### config.mk
export PLATFORM = asap7
export DESIGN_NAME = sopc_test_ctrl
export DESIGN_NICKNAME = d
export VERILOG_FILES = /design/src/rtl/sopc_test_ctrl_pkg.sv /design/src/rtl/sopc_test_ctrl_sat_counter.sv /design/src/rtl/sopc_test_ctrl.sv
export SDC_FILE = /design/constraint.sdc
export NUM_CORES = 1
export LEC_CHECK = 0
export BUFFER_PORTS_ARGS = -buffer_cell BUFx2_ASAP7_75t_R
export CAP_MARGIN = 40
export CORE_MARGIN = 1.5
export CORE_UTILIZATION = 55
export CORNER = BC
export CTS_BUF_LIST = BUFx4_ASAP7_75t_R
export CTS_CLUSTER_DIAMETER = 30
export DETAILED_ROUTE_END_ITERATION = 7
export PLACE_DENSITY = 0.85
export RECOVER_POWER = 100
export SETUP_SLACK_MARGIN = 15.0
export SLEW_MARGIN = 40
export SYNTH_ARGS = -nofsm -noshare
export SYNTH_HDL_FRONTEND = slang
export SYNTH_SLANG_ARGS = --single-unit
### constraint.sdc
# times in ps, capacitances in fF
create_clock -name clk -period 320 [get_ports clk]
set_clock_uncertainty 5 [all_clocks]
set_input_delay 16 -clock clk [delete_from_list [all_inputs] [get_ports clk]]
set_output_delay 16 -clock clk [all_outputs]
set_load 1 [all_outputs]
### src/rtl/sopc_test_ctrl_pkg.sv
`default_nettype none
// +----------------------------------------------------------------------+
// | sopc_test_ctrl_pkg : shared reset polarity and signature defaults     |
// | Revision 1.0                                                          |
// +----------------------------------------------------------------------+
package sopc_test_ctrl_pkg;

  // SOPC reset polarity: core held in reset when high
  localparam logic RST_ENABLE  = 1'b1;
  localparam logic RST_DISABLE = 1'b0;

  localparam logic [31:0] DEF_SIG_ADDR  = 32'h0000_FFF0;
  localparam logic [31:0] DEF_PASS_CODE = 32'h0000_0001;

endpackage
`default_nettype wire

### src/rtl/sopc_test_ctrl_sat_counter.sv
`default_nettype none
// +----------------------------------------------------------------------+
// | sat_counter : up counter with clear, sticks at all-ones               |
// | Revision 1.0                                                          |
// +----------------------------------------------------------------------+
module sat_counter #(
  parameter int unsigned W = 8
) (
  input  logic         clk,
  input  logic         rst,
  input  logic         clr,
  input  logic         en,
  output logic [W-1:0] q,
  output logic         max
);

  assign max = &q;

  always_ff @(posedge clk or negedge rst) begin
    if (!rst) begin
      q <= '0;
    end else if (clr) begin
      q <= '0;
    end else if (en && !max) begin
      q <= q + W'(1);
    end
  end

endmodule
`default_nettype wire

### src/rtl/sopc_test_ctrl.sv
`default_nettype none
// +----------------------------------------------------------------------+
// | sopc_test_ctrl : holds the SOPC in reset, runs it, and snoops the     |
// | end-of-test signature write or times out.        Revision 1.0         |
// +----------------------------------------------------------------------+
module sopc_test_ctrl
  import sopc_test_ctrl_pkg::*;
#(
  parameter int unsigned RST_HOLD_CYCLES = 10,
  parameter int unsigned TIMEOUT_CYCLES  = 150,
  parameter int unsigned CNT_W           = 32,
  parameter logic [31:0] SIG_ADDR        = DEF_SIG_ADDR,
  parameter logic [31:0] PASS_CODE       = DEF_PASS_CODE
) (
  input  logic             clk,
  input  logic             rst,
  input  logic             restart,
  input  logic             mem_we,
  input  logic [31:0]      mem_addr,
  input  logic [31:0]      mem_data,
  output logic             core_rst,
  output logic             running,
  output logic             done,
  output logic             pass,
  output logic             timeout,
  output logic [CNT_W-1:0] cycle_count,
  output logic [31:0]      sig_value
);

  localparam logic [1:0] C_ST_HOLD = 2'd0;
  localparam logic [1:0] C_ST_RUN  = 2'd1;
  localparam logic [1:0] C_ST_END  = 2'd2;

  localparam logic [7:0]       C_HOLD_LAST = 8'(RST_HOLD_CYCLES - 1);
  localparam logic [CNT_W-1:0] C_RUN_LAST  = CNT_W'(TIMEOUT_CYCLES - 1);

  logic [1:0] r_state;
  logic [1:0] r_sync;
  logic [7:0] w_hold_q;
  logic       w_hold_max;
  logic       w_run_max;
  logic       w_in_hold;
  logic       w_in_run;
  logic       w_hold_done;
  logic       w_sig_hit;
  logic       w_to_hit;

  // Release edge is resynchronised before the hold count may start
  always_ff @(posedge clk or negedge rst) begin
    if (!rst) begin
      r_sync <= 2'b00;
    end else begin
      r_sync <= {r_sync[0], 1'b1};
    end
  end

  assign w_in_hold   = (r_state == C_ST_HOLD);
  assign w_in_run    = (r_state == C_ST_RUN);
  assign w_hold_done = w_in_hold && r_sync[1] && (w_hold_q == C_HOLD_LAST);
  assign w_sig_hit   = w_in_run && mem_we && (mem_addr == SIG_ADDR);
  assign w_to_hit    = w_in_run && !w_sig_hit && (cycle_count == C_RUN_LAST);

  sat_counter #(.W(8)) u_hold_cnt (
    .clk (clk),
    .rst (rst),
    .clr (restart),
    .en  (w_in_hold && r_sync[1] && !w_hold_done && !w_hold_max && !restart),
    .q   (w_hold_q),
    .max (w_hold_max)
  );

  // Count freezes on the cycle that ends the run so the final value holds
  sat_counter #(.W(CNT_W)) u_run_cnt (
    .clk (clk),
    .rst (rst),
    .clr (restart),
    .en  (w_in_run && !w_sig_hit && !w_to_hit && !w_run_max && !restart),
    .q   (cycle_count),
    .max (w_run_max)
  );

  always_ff @(posedge clk or negedge rst) begin
    if (!rst) begin
      r_state   <= C_ST_HOLD;
      done      <= 1'b0;
      pass      <= 1'b0;
      timeout   <= 1'b0;
      sig_value <= '0;
    end else if (restart) begin
      r_state   <= C_ST_HOLD;
      done      <= 1'b0;
      pass      <= 1'b0;
      timeout   <= 1'b0;
      sig_value <= '0;
    end else begin
      case (r_state)
        C_ST_HOLD: begin
          if (w_hold_done) r_state <= C_ST_RUN;
        end
        C_ST_RUN: begin
          if (w_sig_hit) begin
            sig_value <= mem_data;
            done      <= 1'b1;
            pass      <= (mem_data == PASS_CODE);
            r_state   <= C_ST_END;
          end else if (w_to_hit) begin
            done    <= 1'b1;
            timeout <= 1'b1;
            r_state <= C_ST_END;
          end
        end
        C_ST_END: begin
          r_state <= C_ST_END;
        end
        default: begin
          r_state <= C_ST_HOLD;
        end
      endcase
    end
  end

  assign core_rst = w_in_run ? RST_DISABLE : RST_ENABLE;
  assign running  = w_in_run;

endmodule
`default_nettype wire
### asap7_excerpts/config.mk
# Excerpt of asap7/config.mk
# The design's config.mk overrides what is set with ?=.
export DONT_USE_CELLS          = *x1p*_ASAP7* *xp*_ASAP7*
export DONT_USE_CELLS          += SDF* ICG*
export IO_PLACER_H             ?= M4
export IO_PLACER_V             ?= M5
export MIN_ROUTING_LAYER       ?= M2
export MIN_CLK_ROUTING_LAYER   ?= M4
export MAX_ROUTING_LAYER       ?= M7
### asap7_excerpts/tech.lef
# Excerpt of asap7/lef/asap7_tech_1x_201209.lef
LAYER M2
  TYPE ROUTING ;
  DIRECTION HORIZONTAL ;
  WIDTH 0.018 ;
  PITCH 0.045 0.036 ;
END M2
LAYER M3
  TYPE ROUTING ;
  DIRECTION VERTICAL ;
  PITCH 0.036 ;
  WIDTH 0.018 ;
END M3
LAYER M4
  TYPE ROUTING ;
  DIRECTION HORIZONTAL ;
  PITCH 0.048 ;
  WIDTH 0.024 ;
END M4
LAYER M5
  TYPE ROUTING ;
  DIRECTION VERTICAL ;
  PITCH 0.048 ;
  WIDTH 0.024 ;
END M5
LAYER M6
  TYPE ROUTING ;
  DIRECTION HORIZONTAL ;
  PITCH 0.064 ;
  WIDTH 0.032 ;
END M6
LAYER M7
  TYPE ROUTING ;
  DIRECTION VERTICAL ;
  PITCH 0.064 ;
  WIDTH 0.032 ;
  TYPE ROUTING ;
  DIRECTION VERTICAL ;
END M7
# Excerpt of asap7/lef/asap7sc7p5t_28_R_1x_220121a.lef
SITE asap7sc7p5t
  CLASS CORE ;
  SIZE 0.054 BY 0.270 ;
END asap7sc7p5t
### asap7_excerpts/setRC.tcl
# Excerpt of asap7/setRC.tcl
# kohm/um and fF/um, for estimates until the routed wires are extracted.
set_layer_rc -layer M2 -resistance 4.62311E-02 -capacitance 1.84542E-01
set_layer_rc -layer M3 -resistance 3.63251E-02 -capacitance 1.53955E-01
set_layer_rc -layer M4 -resistance 2.03083E-02 -capacitance 1.89434E-01
set_layer_rc -layer M5 -resistance 1.93005E-02 -capacitance 1.71593E-01
set_layer_rc -layer M6 -resistance 1.18619E-02 -capacitance 1.76146E-01
set_layer_rc -layer M7 -resistance 1.25311E-02 -capacitance 1.47030E-01
set_wire_rc -signal -resistance 3.23151E-02 -capacitance 1.73323E-01
set_wire_rc -clock -resistance 5.13971E-02 -capacitance 1.44549E-01
### asap7_excerpts/cells.lib
/* An excerpt, not the whole library; the values are those that the flow read. Cells: for some kinds
   of gate, the type with the most total area after synthesis of the first run. It also covers part
   of the worst setup path after layout of the first run. Delay tables are given for some arcs of
   that path, cut to the rows and columns near its slews and loads. Of an arc's conditions, only
   those that set its delay on the path are kept. Units and nominal conditions, the same in each
   file, are given once. Everything else is left out. */
/* asap7/lib/NLDM/asap7sc7p5t_AO_RVT_FF_nldm_211120.lib.gz */
library (asap7sc7p5t_AO_RVT_FF_nldm_211120) {
  delay_model : table_lookup;
  capacitive_load_unit (1,ff);
  leakage_power_unit : "1pW";
  time_unit : "1ps";
  voltage_unit : "1V";
  nom_temperature : 0;
  nom_voltage : 0.77;
  operating_conditions (PVT_0P77V_0C) {
    process : 1;
    temperature : 0;
    voltage : 0.77;
  }
  lu_table_template (delay_template_7x7_x1) {
    variable_1 : input_net_transition;
    variable_2 : total_output_net_capacitance;
  }
  cell (AO22x1_ASAP7_75t_R) {
    area : 0.13122;
    leakage_power () {
      value : 71.8776;
    }
    pin (Y) {
      direction : output;
      function : "(A1 * A2) + (B1 * B2)";
      max_capacitance : 46.08;
    }
    pin (A1) {
      direction : input;
      capacitance : 0.415121;
    }
    pin (A2) {
      direction : input;
      capacitance : 0.451093;
    }
    pin (B1) {
      direction : input;
      capacitance : 0.439486;
    }
    pin (B2) {
      direction : input;
      capacitance : 0.466129;
    }
  }
  cell (AOI221x1_ASAP7_75t_R) {
    area : 0.20412;
    pin (Y) {
      direction : output;
      function : "(!A1 * !B1 * !C) + (!A1 * !B2 * !C) + (!A2 * !B1 * !C) + (!A2 * !B2 * !C)";
      max_capacitance : 46.08;
      timing () {
        related_pin : "A2";
        timing_sense : negative_unate;
        timing_type : combinational;
        when : "(A1 * B1 * !B2 * !C)";
        cell_rise (delay_template_7x7_x1) {
          index_1 ("10, 20");
          index_2 ("0.72, 1.44");
          values ( \
            "11.7199, 14.4896", \
            "13.447, 16.3875" \
          );
        }
      }
    }
    pin (A1) {
      direction : input;
      capacitance : 0.975663;
    }
    pin (A2) {
      direction : input;
      capacitance : 0.929709;
    }
    pin (B1) {
      direction : input;
      capacitance : 0.978058;
    }
    pin (B2) {
      direction : input;
      capacitance : 0.937198;
    }
    pin (C) {
      direction : input;
      capacitance : 0.953341;
    }
  }
}
/* asap7/lib/NLDM/asap7sc7p5t_INVBUF_RVT_FF_nldm_220122.lib.gz */
library (asap7sc7p5t_INVBUF_RVT_FF_nldm_211120) {
  cell (INVx1_ASAP7_75t_R) {
    area : 0.04374;
    leakage_power () {
      value : 32.6162;
    }
    pin (Y) {
      direction : output;
      function : "!A";
      max_capacitance : 46.08;
    }
    pin (A) {
      direction : input;
      capacitance : 0.683716;
    }
  }
}
/* asap7/lib/NLDM/asap7sc7p5t_SIMPLE_RVT_FF_nldm_211120.lib.gz */
library (asap7sc7p5t_SIMPLE_RVT_FF_nldm_250407) {
  lu_table_template (delay_template_7x7) {
    variable_1 : input_net_transition;
    variable_2 : total_output_net_capacitance;
  }
  cell (AND2x2_ASAP7_75t_R) {
    area : 0.08748;
    pin (Y) {
      direction : output;
      function : "(A * B)";
      max_capacitance : 92.16;
      timing () {
        related_pin : "B";
        timing_sense : positive_unate;
        timing_type : combinational;
        cell_fall (delay_template_7x7) {
          index_1 ("20, 40");
          index_2 ("2.88, 5.76");
          values ( \
            "20.9977, 24.8384", \
            "25.9486, 29.8863" \
          );
        }
      }
    }
    pin (A) {
      direction : input;
      capacitance : 0.565527;
    }
    pin (B) {
      direction : input;
      capacitance : 0.577011;
    }
  }
  cell (OR4x1_ASAP7_75t_R) {
    area : 0.10206;
    pin (Y) {
      direction : output;
      function : "(A) + (B) + (C) + (D)";
      max_capacitance : 46.08;
      timing () {
        related_pin : "A";
        timing_sense : positive_unate;
        timing_type : combinational;
        cell_fall (delay_template_7x7) {
          index_1 ("20, 40");
          index_2 ("1.44, 2.88, 5.76");
          values ( \
            "28.3186, 33.0125, 40.9382", \
            "33.297, 38.0753, 46.0905" \
          );
        }
      }
    }
    pin (A) {
      direction : input;
      capacitance : 0.65693;
    }
    pin (B) {
      direction : input;
      capacitance : 0.613645;
    }
    pin (C) {
      direction : input;
      capacitance : 0.612334;
    }
    pin (D) {
      direction : input;
      capacitance : 0.630443;
    }
  }
  cell (OR5x1_ASAP7_75t_R) {
    area : 0.11664;
    pin (Y) {
      direction : output;
      function : "(A) + (B) + (C) + (D) + (E)";
      max_capacitance : 46.08;
      timing () {
        related_pin : "A";
        timing_sense : positive_unate;
        timing_type : combinational;
        cell_fall (delay_template_7x7) {
          index_1 ("10, 20, 40");
          index_2 ("2.88, 5.76, 11.52");
          values ( \
            "34.1527, 42.6577, 57.3906", \
            "36.6507, 45.1517, 59.8698", \
            "41.723, 50.2192, 64.9971" \
          );
        }
      }
    }
    pin (A) {
      direction : input;
      capacitance : 0.56734;
    }
    pin (B) {
      direction : input;
      capacitance : 0.522478;
    }
    pin (C) {
      direction : input;
      capacitance : 0.520474;
    }
    pin (D) {
      direction : input;
      capacitance : 0.52088;
    }
    pin (E) {
      direction : input;
      capacitance : 0.561649;
    }
  }
}
/* asap7/lib/NLDM/asap7sc7p5t_SEQ_RVT_FF_nldm_220123.lib */
library (asap7sc7p5t_SEQ_RVT_FF_nldm_220123) {
  lu_table_template (delay_template_7x7) {
    variable_1 : input_net_transition;
    variable_2 : total_output_net_capacitance;
  }
  cell (DFFASRHQNx1_ASAP7_75t_R) {
    area : 0.37908;
    leakage_power () {
      value : 190.671;
    }
    pin (QN) {
      direction : output;
      function : "IQN";
      max_capacitance : 46.08;
      timing () {
        related_pin : "CLK";
        timing_sense : non_unate;
        timing_type : rising_edge;
        cell_fall (delay_template_7x7) {
          index_1 ("5, 10, 20, 40");
          index_2 ("2.88, 5.76");
          values ( \
            "46.7566, 56.3899", \
            "48.2945, 57.9249", \
            "51.0991, 60.73", \
            "55.2367, 64.8754" \
          );
        }
      }
    }
    pin (CLK) {
      direction : input;
      capacitance : 0.503152;
    }
    pin (D) {
      direction : input;
      capacitance : 0.623429;
    }
    pin (RESETN) {
      direction : input;
      capacitance : 0.802909;
    }
    pin (SETN) {
      direction : input;
      capacitance : 1.16446;
    }
    ff (IQN,IQNN) {
      clear : "!SETN";
      clocked_on : "CLK";
      next_state : "!D";
      preset : "!RESETN";
    }
  }
}
# Word-level counts from Yosys, hierarchy flattened

Index checks and enable logic that the tools add are counted.

Multiplexer cells: 23
Reduce and logical (&&, ||, !) cells: 33
Equality and inequality tests: 9
$add $sub $neg: 2

Operators by type and width:

| cell                    | number |
|---|---|
| $mux W32                | 5 |
| $add A32 B1 Y32 const B | 1 |
| $eq A32 B1 Y1 const B   | 1 |
| $eq A32 B16 Y1 const B  | 1 |
| $eq A32 B8 Y1 const B   | 1 |
| $reduce_and A32 Y1      | 1 |
| $mux W8                 | 2 |
| $logic_and A1 B1 Y1     | 14 |
| $mux W1                 | 11 |
| $reduce_bool A2 Y1      | 5 |
| $add A8 B1 Y8 const B   | 1 |
| $eq A8 B4 Y1 const B    | 1 |
| $mux W2                 | 4 |
| $reduce_and A8 Y1       | 1 |
| $logic_not A1 Y1        | 6 |
| $pmux W2 S3             | 1 |
| $reduce_and A2 Y1       | 3 |
| $ne A4 B2 Y1 const B    | 1 |
| $ne A3 B2 Y1 const B    | 1 |
| $reduce_and A3 Y1       | 1 |
| $reduce_bool A3 Y1      | 1 |
| $eq A2 B1 Y1 const B    | 1 |
| $eq A2 B2 Y1 const B    | 1 |
| $logic_not A2 Y1        | 1 |
| $ne A2 B2 Y1 const B    | 1 |

Input bits: 68
Register bits: 79
Output and inout port bits: 69

# Logic depth before layout (Yosys ltp)

Gate-level depths: netlist of the first run.

Depth after elaboration: 13
Gate-level depth with buffers: 9
Depth with buffers taken out: 6

# By module

Synthesis of the first run repeated with hierarchy kept, for this count alone.

Cell total of the unflattened synthesis: 420
Area total of the unflattened synthesis: 61.746 µm²

Modules (own cells, without submodules):

| module                   | area each (µm²) | cells each | sequential area each (µm²) | instances |
|---|---|---|---|---|
| sat_counter (u_run_cnt)  | 28.154          | 198        | 12.131                     | 1 |
| sopc_test_ctrl           | 27.265          | 178        | 14.784                     | 1 |
| sat_counter (u_hold_cnt) | 6.328           | 44         | 3.033                      | 1 |

# Worst setup path after synthesis of the first run

No wires, ideal clock.

Path type: flip-flop to flip-flop
From: reg u_run_cnt.q[1]
To: reg u_run_cnt.q[2]
Stages on the path, launching flop included: 10
Path slack: 47.1 ps
Data required time: 300.1 ps
Library setup time: 14.9 ps
Period minus slack after synthesis: 272.9 ps
Arrival time: 253.0 ps
Path through: DFFASRHQNx1 OR5x2 OR4x1 BUFx6f OR4x1 BUFx6f NOR2x2 BUFx6f OR5x1 AND3x1

Cells in the longest elaborated chain, start to end: 8
Elaborated cells on any way between the ends: 13

Ends and longest elaborated chain:

| what                                                                    | RTL line                         | RTL |
|---|---|---|
| from (decl)                                                             | sopc_test_ctrl_sat_counter.sv:13 | `output logic [W-1:0] q,` |
| from (signal assigned)                                                  | sopc_test_ctrl_sat_counter.sv:25 | `q <= q + W'(1);` |
| parallel branches: the longest is 8 deep, another holds $add A32 B1 Y32 | --                               |  |

Parallel ways; which one is timed is not known. The select of a mux whose other input is x is not followed.
A chain may end at the register's enable or synchronous reset.

# Worst setup path after layout of the first run

From: reg u_run_cnt.q[0]
To: reg u_run_cnt.q[15]

The elaborated chain is that of the path after synthesis.

# The excerpt's cells in the synthesized netlist of the first run

Cells by type:

| library cell     | number | area (µm²) |
|---|---|---|
| DFFASRHQNx1      | 79     | 29.947 |
| AO22x1           | 32     | 4.199 |
| INVx1            | 96     | 4.199 |
| OR4x1            | 37     | 3.776 |
| OR5x1            | 19     | 2.216 |
| AOI221x1         | 5      | 1.021 |
| AND2x2           | 6      | 0.525 |
| other types (32) | 166    | 17.817 |
| all cells        | 440    | 63.700 |

# Worst setup path after layout of the first run, arc by arc

With extracted wires. A load is pins plus wire; the timer also models wire resistance, so a delay can differ from the table's value at that load.

Path type: flip-flop to flip-flop
Clock arrival at the launching flip-flop: 48.5 ps

Arcs:

| library cell | arc       | edges        | input wire delay (ps) | input slew (ps) | fanout | load (fF) | arc delay (ps) |
|---|---|---|---|---|---|---|---|
| DFFASRHQNx1  | CLK -> QN | rise -> fall | 0.0                   | 19.6            | 5      | 4.11      | 54.9 |
| OR5x1        | A -> Y    | fall -> fall | 0.2                   | 34.3            | 6      | 5.46      | 47.7 |
| OR4x1        | A -> Y    | fall -> fall | 0.3                   | 36.7            | 2      | 1.73      | 33.4 |
| OR4x1        | D -> Y    | fall -> fall | 0.1                   | 15.8            | 10     | 8.60      | 49.0 |
| OR2x2        | A -> Y    | fall -> fall | 1.1                   | 50.9            | 13     | 12.25     | 38.7 |
| AND2x2       | B -> Y    | fall -> fall | 1.8                   | 37.9            | 4      | 4.95      | 28.0 |
| AOI221x1     | A2 -> Y   | fall -> rise | 0.6                   | 18.7            | 1      | 0.80      | 13.5 |

Arrival time: 317.9 ps
Data required time: 348.1 ps
Path slack: 30.1 ps

==> metrics.md, run 1 <==
| Metric | Value |
|---|---|
| Outcome | `finished, final reports clean` |
| Die height | `13.8 um` |
| CP required | `about 350 ps` |
| CP max FO | `13` |
| Number of global-route vias before repair | `around 5500` |
| Die Area | `about 190 um^2` |
| Antenna Cells | `0` |
| Yosys reg bits | `79` |
| CP max stage cell | `DFFASRHQNx1` |
| Share of synthesized registers carrying an async set or reset | `100%` |
| Die width | `between 10 and 15 um` |
| M4 routed WL | `around 310 um` |
| Pleak | `roughly 41 nW` |
| Fin. max-slew vios | `0` |
| Worst-Margin Slew | `180 ps` |
| Slew HR | `43.8%` |
| Fraction of layout cells with a size suffix above 1 | `about two fifths` |
| Total negative slack | `0 ps` |
| H-tree levels | `3` |
| VDD IR max | `between 4 and 5 mV` |
| CP Capture Type | `register` |
| Post-CTS sizing | `0` |
| Net count, final | `~800` |
| Pwr Density | `5850 nW/um^2` |
| Data arrival, critical path | `between 300 and 400 ps` |
| Worst path max stage delay | `around 55 ps` |
| Final ANT Viol Nets | `0` |
| CORE AREA | `roughly 110 um^2` |
| Clk sinks | `between 70 and 80` |
| Routability Congestion | `about 0.58` |
| Total GRT Usage | `12.1%` |
| Number of DRC markers in iteration 0 | `approximately 150` |
| Fin cells | `about 840` |
| Avg Cell Area, Syn | `~0.14 um^2` |
| Detailed placement HPWL | `between 1 and 1.5 mm` |
| Most used cell, CP | `OR4x1` |
| Register area share after synthesis | `47.0%` |
| Final Cycle Share | `about nine tenths` |
| WL per Instance | `around 2.3 um` |
| # DRC | `0` |
| Crit path time final | `~290 ps` |
| Hold Crit Class | `in2reg` |
| First-pass GRT wire length | `2.99 mm` |
| 1st-pass router iterations | `4` |
| Total number of vias | `between 6000 and 7000` |
| Main flop type after synthesis | `DFFASRHQNx1` |
| Synth cell types | `39` |
| DR top layer | `M5` |
| M3 WL | `about 930 um` |
| Via density | `about 7.3` |
| Largest net degree at the start of global routing | `48` |
| Routed wire length | `1.91 mm` |
| CTS root buffer | `BUFx4` |
| Clock transition at path regs | `approximately 20 ps` |
| M2 Routed Length | `slightly below 600 um` |
| Clock tree buffer depth | `2` |
| Rows | `39` |
| Synthesized area | `63.7 um^2` |
| I/O pins | `around 140` |
| RSZ-0062 raised after global routing | `no` |
| Starting Density | `between 50% and 60%` |
| Final Setup Violations | `0` |
| Placed cell count | `~700` |
| Synth Instances | `between 400 and 500` |
| Worst-Skew Late Latency | `approximately 50 ps` |
| Gr ovfl total | `0` |
| Syn-to-layout area delta | `36.2%` |
| Port bufs | `136` |
| Startpoint types | `register` |
| CTS buffer count | `9` |
| Endpoints failing hold | `0` |
| Peak Freq | `approximately 3400 MHz` |
| CTS tree | `done` |
| Crit-path cells | `OR5x1 -> OR4x1 -> OR4x1 -> OR2x2 -> AND2x2 -> AOI221x1` |
| Max_cap viols | `0` |
| Synthesis Warnings | `1` |
| CP Class | `reg2reg` |
[cell usage in the layout, fill, tap and decap left out, types with 10 or more instances in the layout]
cell           n
OR5x1         20
BUFx2        244
AND4x1        12
AND5x1        10
NOR2x1        15
OR3x1         14
AND3x1        16
OR4x1         37
INVx1         96
AO21x1        11
AO22x1        32
DFFASRHQNx1   79
TIEHIx1       80
[critical path, delay by kind of cell, from the launching register on]
family	cells	cell delay, ps
and+or+nand+nor	5	197
DFF	1	55
AOI/OAI and AO/OA	1	14
[state kept, by name, indices dropped and copies added, names as in the netlist]
signal	flops
pass	1
timeout	1
sig_value	32
r_sync	2
done	1
u_hold_cnt.q	8
r_state	2
u_run_cnt.q	32
[cell type report]
type                            instances  area (um^2)
Sequential cell                        79         29.9
Fill cell                             485         26.4
Multi-Input combinational cell        243         27.4
Tap cell                               78         2.27
Clock buffer                            9        0.919
Tie cell                               80         3.50
Clock inverter                          7        0.583
Timing Repair Buffer                  246         18.0
Inverter                               96         4.20
[layer usage]
| metal | up-vias | global-route usage (%) |
|---|---|---|
| M3 | 708 | 24.3 |
| M7 | - | 0 |
| M4 | 73 | 4.94 |
| M1 | 2127 | - |
| M5 | 0 | 3.35 |
| M2 | 3183 | 26.8 |
| M6 | 0 | 0 |
[synthesized netlist by cell type, types with 10 or more instances]
cell / number / area (um^2)
OR4x1: 37 / 3.78
AO22x1: 32 / 4.20
AND4x1: 12 / 1.22
INVx1: 96 / 4.20
OR5x1: 19 / 2.22
BUFx2: 15 / 1.09
DFFASRHQNx1: 79 / 29.9
AND3x1: 16 / 1.40
NOR2x1: 15 / 1.31
OR3x1: 14 / 1.22
AND5x1: 10 / 1.17
AO21x1: 11 / 0.962
[metrics by stage]
stage	setup slack, ps	util (%)	total power (W)	hold WS, ps	area, um^2
after detailed placement	39.9	69.1	0.000268	25.8	78.2
after global routing	24.7	76.7	0.000522	2.19	86.8
after floorplan	47.1	-	0.000237	-5.90	67.2
final	30.1	76.7	0.000507	2.31	86.8
after CTS	35.5	76.9	0.000503	0.804	87.0
after global placement	45.4	69.1	0.000267	25.5	78.2
[where the power goes]
group | internal, W | switching, W | total (W)
registers | 0.000204 | 0.00000115 | 0.000205
logic | 0.0000352 | 0.0000422 | 0.0000774
clock network | 0.0000806 | 0.000144 | 0.000225
total | 0.000320 | 0.000188 | 0.000507
[repair_timing]
| item | 4_1_cts | 5_1_grt |
|---|---|---|
| hold endpoints to repair | 90 | 1 |
| hold buffers | 100 | 1 |
| setup buffers | 0 | 0 |
[kinds of logic (layout without fill, tap and decap cells)]
| kind of cell | count (synthesis) | count (layout) | share of synthesized area, % |
|---|---|---|---|
| compound gates | 85 | 85 | 17.9 |
| xor+xnor | 4 | 4 | 1.01 |
| buf+inv | 117 | 358 | 9.70 |
| other cells | 1 | 80 | 0.0687 |
| flops | 79 | 79 | 47.0 |
| simple gates | 154 | 154 | 24.4 |
[path summary, 6_finish.rpt]
check / startpoint / end / slack (ps) / cells after the start
setup / recovery: u_run_cnt.q[0] / u_run_cnt.q[15] / 30 / 6
hold / removal: mem_addr[29] / done / 2 / 4
setup reg to reg: u_run_cnt.q[0] / u_run_cnt.q[15] / 30 / 6
hold reg to reg: r_sync[0] / r_sync[1] / 25 / 1
max in group asynchronous: rst / u_hold_cnt.q[6] / 210 / 4
min in group asynchronous: rst / u_run_cnt.q[22] / 6 / 3
Power figures use the tool's default switching activity.
==> run 2, diff against run 1 <==
--- a/config.mk
+++ b/config.mk
@@ -14,4 +14,5 @@
 export CTS_CLUSTER_DIAMETER = 30
 export DETAILED_ROUTE_END_ITERATION = 7
+export GPL_ROUTABILITY_DRIVEN = 0
 export PLACE_DENSITY = 0.85
 export RECOVER_POWER = 100
==> constraint.sdc (replaced) <==
# times in ps, capacitances in fF
create_clock -name clk -period 320 [get_ports clk]
set_clock_uncertainty 5 [all_clocks]
set_input_delay 32 -clock clk [delete_from_list [all_inputs] [get_ports clk]]
set_output_delay 32 -clock clk [all_outputs]
set_load 1 [all_outputs]
==> run 2 against run 1 <==
  * Cell area shrank 5.3%
  * Clock-buffer cell count is the same
  * Non-clock buffer count shrank 65
  * Routed wire length shrank 17%
  * Sequential power is essentially flat
  * Critical endpoint is now u_run_cnt.q[29]
==> metrics.md, run 2 (synthesized netlist as in run 1, its figures left out) <==
| Metric | Value |
|---|---|
| Outcome | `finished, final reports clean` |
| Most common cell after layout, fill and taps aside | `BUFx2` |
| Data arrival, critical path | `320 ps (+2 ps)` |
| Via density | `7.16 (-1.5%)` |
| Final Util | `72.6% (-4.1 points)` |
| Most frequent cells in the layout | `BUFx2 (179), INVx1 (96), TIEHIx1 (80), DFFASRHQNx1 (79), OR4x1 (37)` |
| Gr ovfl total | `0 (unchanged)` |
| Max_cap viols | `0 (unchanged)` |
| Routed wire length | `1.58 mm (-17%)` |
| Starting Density | `56.3% (unchanged)` |
| Fillers | `521 (+7.4%)` |
| Clk sinks | `79 (unchanged)` |
| RSZ-0062 raised after global routing | `no` |
| Worst-Skew Late Latency | `48 ps (-2 ps)` |
| CTS tree | `done` |
| Final Cycle Share | `90.9% (+0.35 points)` |
| CP Class | `reg2reg` |
| Total GRT Usage | `9.98% (-2.1 points)` |
| M4 usage | `4.33% (-0.62 points)` |
| Number of DRC markers in iteration 0 | `103 (-31%)` |
| H-tree levels | `3 (unchanged)` |
| Startpoint types | `register` |
| Number of global-route vias before repair | `4942 (-11%)` |
| Worst-Margin Slew | `244 ps (+63.9 ps)` |
| Grt M3 use | `18.4% (-5.8 points)` |
| I/O pins | `137 (unchanged)` |
| M2 Use GR | `24.0% (-2.8 points)` |
| Total number of vias | `5535 (-9.1%)` |
| Clock transition at path regs | `20 ps (about the same)` |
| Fin. max-slew vios | `0 (unchanged)` |
| VDD IR max | `2.92 mV (-32%)` |
| Total negative slack | `0 ps (unchanged)` |
| Rows | `39 (unchanged)` |
| Antenna Cells | `0 (unchanged)` |
| Slew HR | `23.9% (-20 points)` |
| Fraction of layout cells with a size suffix above 1 | `35.0% (-5.6 points)` |
| # DRC | `0 (unchanged)` |
| Crit path time final | `291 ps (+1.13 ps)` |
| Net count, final | `758 (-7.9%)` |
| Pleak | `37.9 nW (-8.5%)` |
| GRT busiest layer | `M2` |
| Die width | `13.8 um (unchanged)` |
| 1st-pass router iterations | `3 (-1)` |
| Die height | `13.8 um (unchanged)` |
| CP required | `349 ps (about the same)` |
| Final Setup Violations | `0 (unchanged)` |
| CTS buffer count | `9 (unchanged)` |
| Clock tree buffer depth | `2 (unchanged)` |
| Port bufs | `136 (unchanged)` |
| Pwr Density | `6040 nW/um^2 (+3.3%)` |
| WL per Instance | `2.05 um (-10%)` |
| Setup bufs post-CTS | `0 (unchanged)` |
| Detailed placement HPWL | `1.15 mm (-5.0%)` |
| CTS root buffer | `BUFx4` |
| First-pass GRT wire length | `2.53 mm (-15%)` |
| Endpoints failing hold | `0 (unchanged)` |
| Largest net degree at the start of global routing | `75 (+56%)` |
| Die Area | `189 um^2 (unchanged)` |
| Hold Crit Class | `in2reg` |
| CP max FO | `29 (+16)` |
| Biggest regs | `sig_value: 32 flops, u_run_cnt.q: 32 flops, u_hold_cnt.q: 8 flops` |
| CP Capture Type | `register` |
| Final ANT Viol Nets | `0 (unchanged)` |
| Syn-to-layout area delta | `28.9%` |
| Peak Freq | `3440 MHz (-0.39%)` |
| CORE AREA | `113 um^2 (unchanged)` |
==> run 2: changes by cell type in the layout (fill, tap and decap cells not counted), sizes merged <==
cell  previous run  this run
BUF            255       190
==> run 2: worst max-delay path: stages, from the launching register on <==
cell         delay [ps]
DFFASRHQNx1          61
AND4x1               27
AND5x1               31
AND4x1               34
AOI211x1             11
BUFx2                43
NAND2x1              29
OA211x2              24
==> run 2: final cells by class <==
| type | count | area, um^2 | area share [%] |
|---|---|---|---|
| Clock buffer | 9 | 0.919 | 1.12 |
| Clock inverter | 7 | 0.598 | 0.728 |
| Inverter | 96 | 4.20 | 5.11 |
| Multi-Input combinational cell | 243 | 27.5 | 33.4 |
| Sequential cell | 79 | 29.9 | 36.5 |
| Tap cell | 78 | 2.27 | 2.77 |
| Tie cell | 80 | 3.50 | 4.26 |
| Timing Repair Buffer | 181 | 13.2 | 16.1 |
==> run 2: power by group <==
part | internal, W | switching (W)
clock | 0.0000812 | 0.000143
sequential | 0.000204 | 0.00000119
combinational | 0.0000289 | 0.0000383
total | 0.000314 | 0.000182
==> run 2: routing by layer <==
metal / wire [um] / share of wire (%)
M2: 559 / 35
M3: 731 / 46
M4: 255 / 16
M5: 38 / 2.4
M6: 0 / 0
M7: 0 / 0
==> run 2: metrics by stage <==
| step | setup slack (ps) | instance area, um^2 | hold WS (ps) | power [W] | std cells |
|---|---|---|---|---|---|
| finish | 29.0 | 82.1 | 1.84 | 0.000496 | 773 |
| global route | 25.1 | 82.1 | 0.00482 | 0.000511 | 773 |
| CTS | 38.3 | 82.0 | 0.806 | 0.000494 | 769 |
| detailed placement | 41.7 | 77.9 | 26.8 | 0.000267 | 718 |
| global placement | 46.4 | 77.9 | 26.7 | 0.000267 | 718 |
| floorplan | 47.1 | 67.2 | 10.1 | 0.000237 | 519 |
==> run 2: repair_timing <==
action / CTS / global route
hold buffers: 35 / 4
hold endpoints to repair: 38 / 4
resized for setup: 0 / 0
==> run 2: final timing paths <==
kind / end / slack, ps / startpoint / cells after the start
max: u_run_cnt.q[29] / 29 / u_run_cnt.q[23] / 7
max in group asynchronous: sig_value[3] / 200 / rst / 4
min: sig_value[3] / 2 / mem_data[3] / 3
min reg2reg: r_sync[1] / 26 / r_sync[0] / 1
max reg2reg: u_run_cnt.q[29] / 29 / u_run_cnt.q[23] / 7
min in group asynchronous: u_run_cnt.q[24] / 6 / rst / 4
==> run 3, diff against run 2 <==
GPL_TIMING_DRIVEN = 0   (was unset)
==> run 3 against run 2 <==
  * Sequential power barely moved
  * Clock power is 4% higher
  * Final cell count increased by 3.6%
  * Register-to-register slack worse by 16 ps
  * Via count rose by 4.3%
  * Sequential cell count is the same
  * Largest cell class unchanged
==> metrics.md, run 3 (synthesized netlist as in run 1, its figures left out) <==
| Metric | Value |
|---|---|
| CTS tree | `done` |
| Fin area | `84.8 um^2 (+3.2%)` |
| Detailed placement HPWL | `1.25 mm (+9.0%)` |
| CORE AREA | `113 um^2 (unchanged)` |
| Final Cycle Share | `95.8% (+4.9 points)` |
| Total negative slack | `0 ps (unchanged)` |
| Fraction of layout cells with a size suffix above 1 | `37.5% (+2.5 points)` |
| Pwr Density | `6020 nW/um^2 (-0.34%)` |
| # DRC | `0 (unchanged)` |
| Crit path time final | `307 ps (+15.6 ps)` |
| WL per Instance | `2.19 um (+6.8%)` |
| Most common cell after layout, fill and taps aside | `BUFx2` |
| Startpoint types | `register` |
| Endpoints failing hold | `0 (unchanged)` |
| CP Capture Type | `register` |
| Total number of vias | `5773 (+4.3%)` |
| Rows | `39 (unchanged)` |
| CP required | `351 ps (+2 ps)` |
| Fin. max-slew vios | `0 (unchanged)` |
| I/O pins | `137 (unchanged)` |
| Biggest regs | `sig_value: 32 flops, u_run_cnt.q: 32 flops, u_hold_cnt.q: 8 flops` |
| Via density | `7.21 (+0.65%)` |
| Peak Freq | `3260 MHz (-5.1%)` |
| Final ANT Viol Nets | `0 (unchanged)` |
| Pleak | `40.4 nW (+6.6%)` |
| Placed inst area | `80.0 um^2 (+2.6%)` |
| Post-route setup slack | `13.4 ps (-15.6 ps)` |
| Final Util | `74.9% (+2.3 points)` |
| First-pass GRT wire length | `2.64 mm (+4.1%)` |
| Net count, final | `786 (+3.7%)` |
| RSZ-0062 raised after global routing | `no` |
| Die width | `13.8 um (unchanged)` |
| CTS buffer count | `9 (unchanged)` |
| 1st-pass router iterations | `4 (+1)` |
| Worst-Skew Late Latency | `50 ps (+2 ps)` |
| Hold depth | `3 (unchanged)` |
| Routed wire length | `1.75 mm (+11%)` |
| Clock tree buffer depth | `2 (unchanged)` |
| Total GRT Usage | `10.6% (+0.61 points)` |
| Clock transition at path regs | `22 ps (+2 ps)` |
| CP Class | `reg2reg` |
| Placed cell count | `735 (+2.4%)` |
| Post-CTS sizing | `0 (unchanged)` |
| Die Area | `189 um^2 (unchanged)` |
| Data arrival, critical path | `338 ps (+17 ps)` |
| CP max FO | `10 (-66%)` |
| Syn-to-layout area delta | `33.1%` |
| Gr ovfl total | `0 (unchanged)` |
| Outcome | `finished, final reports clean` |
| Port bufs | `136 (unchanged)` |
| Final Setup Violations | `0 (unchanged)` |
| Slew HR | `56.4% (+33 points)` |
| CTS root buffer | `BUFx4` |
| Fillers | `502 (-3.6%)` |
| H-tree levels | `3 (unchanged)` |
| Largest net degree at the start of global routing | `39 (-48%)` |
| Worst-Margin Slew | `139 ps (-104 ps)` |
| Fin cells | `801 (+3.6%)` |
| Clk sinks | `79 (unchanged)` |
| Number of global-route vias before repair | `5112 (+3.4%)` |
| R2R depth | `9 (+2)` |
| Hold Crit Class | `in2reg` |
| Die height | `13.8 um (unchanged)` |
| Max_cap viols | `0 (unchanged)` |
| Most frequent cells in the layout | `BUFx2 (204), INVx1 (96), TIEHIx1 (80), DFFASRHQNx1 (79), OR4x1 (37)` |
| Antenna Cells | `0 (unchanged)` |
| Dpl ws | `28.1 ps (-13.6 ps)` |
| Number of DRC markers in iteration 0 | `137 (+33%)` |
| VDD IR max | `3.90 mV (+34%)` |
| Starting Density | `56.3% (unchanged)` |
[run 3: cell type report]
| cell class | instances | area, um^2 | share of cell area, % |
|---|---|---|---|
| Buffer | 21 | 1.91 | 2.25 |
| Clock buffer | 9 | 0.919 | 1.08 |
| Clock inverter | 7 | 0.889 | 1.05 |
| Inverter | 96 | 4.20 | 4.95 |
| Multi-Input combinational cell | 243 | 27.4 | 32.4 |
| Sequential cell | 79 | 29.9 | 35.3 |
| Tap cell | 78 | 2.27 | 2.68 |
| Tie cell | 80 | 3.50 | 4.13 |
| Timing Repair Buffer | 188 | 13.7 | 16.2 |
[run 3: final timing paths]
check                                    start               to  slack [ps]
worst min-delay path              mem_data[15]    sig_value[15]           1
min in group asynchronous                  rst  u_run_cnt.q[22]           6
worst min register to register       r_sync[0]        r_sync[1]          27
max in group asynchronous                  rst     sig_value[5]         244
worst max-delay path            u_run_cnt.q[1]  u_run_cnt.q[24]          13
worst max register to register  u_run_cnt.q[1]  u_run_cnt.q[24]          13
[run 3: timing repair]
action / in CTS / in global routing
setup buffers: 0 / 0
hold buffers: 38 / 12
hold endpoints to repair: 112 / 12
[run 3: power breakdown]
group / switching, W / internal (W) / leakage [nW]
clock: 0.000148 / 0.0000838 / 1.21
sequential: 0.00000127 / 0.000204 / 7.89
combinational: 0.0000407 / 0.0000327 / 31.3
total: 0.000190 / 0.000320 / 40.4
[run 3: metal layers]
metal,part of all wire (%),vias up,GRT usage (%),wire length (um)
M1,-,2053,-,-
M6,0.11,0,0,2
M3,48,624,20.4,836
M4,17,64,5.13,305
M7,0,-,0,0
M5,2.3,3,2.59,40
M2,32,3029,24.1,569
[run 3: worst max-delay path, stage by stage (launching register included)]
cell and delay [ps]:
DFFASRHQNx1 60, OR5x1 52, OR4x1 30, BUFx2 23, OR4x1 31, BUFx6f 17
NOR2x2 16, BUFx6f 19, OR3x1 16, AND3x1 19
[run 3: per-stage QoR]
step / power (W) / hold WS (ps)
CTS: 0.000508 / 0.0442
global placement: 0.000268 / 26.7
finish: 0.000510 / 1.12
detailed placement: 0.000272 / 27.4
floorplan: 0.000237 / 10.1
global route: 0.000529 / -1.27
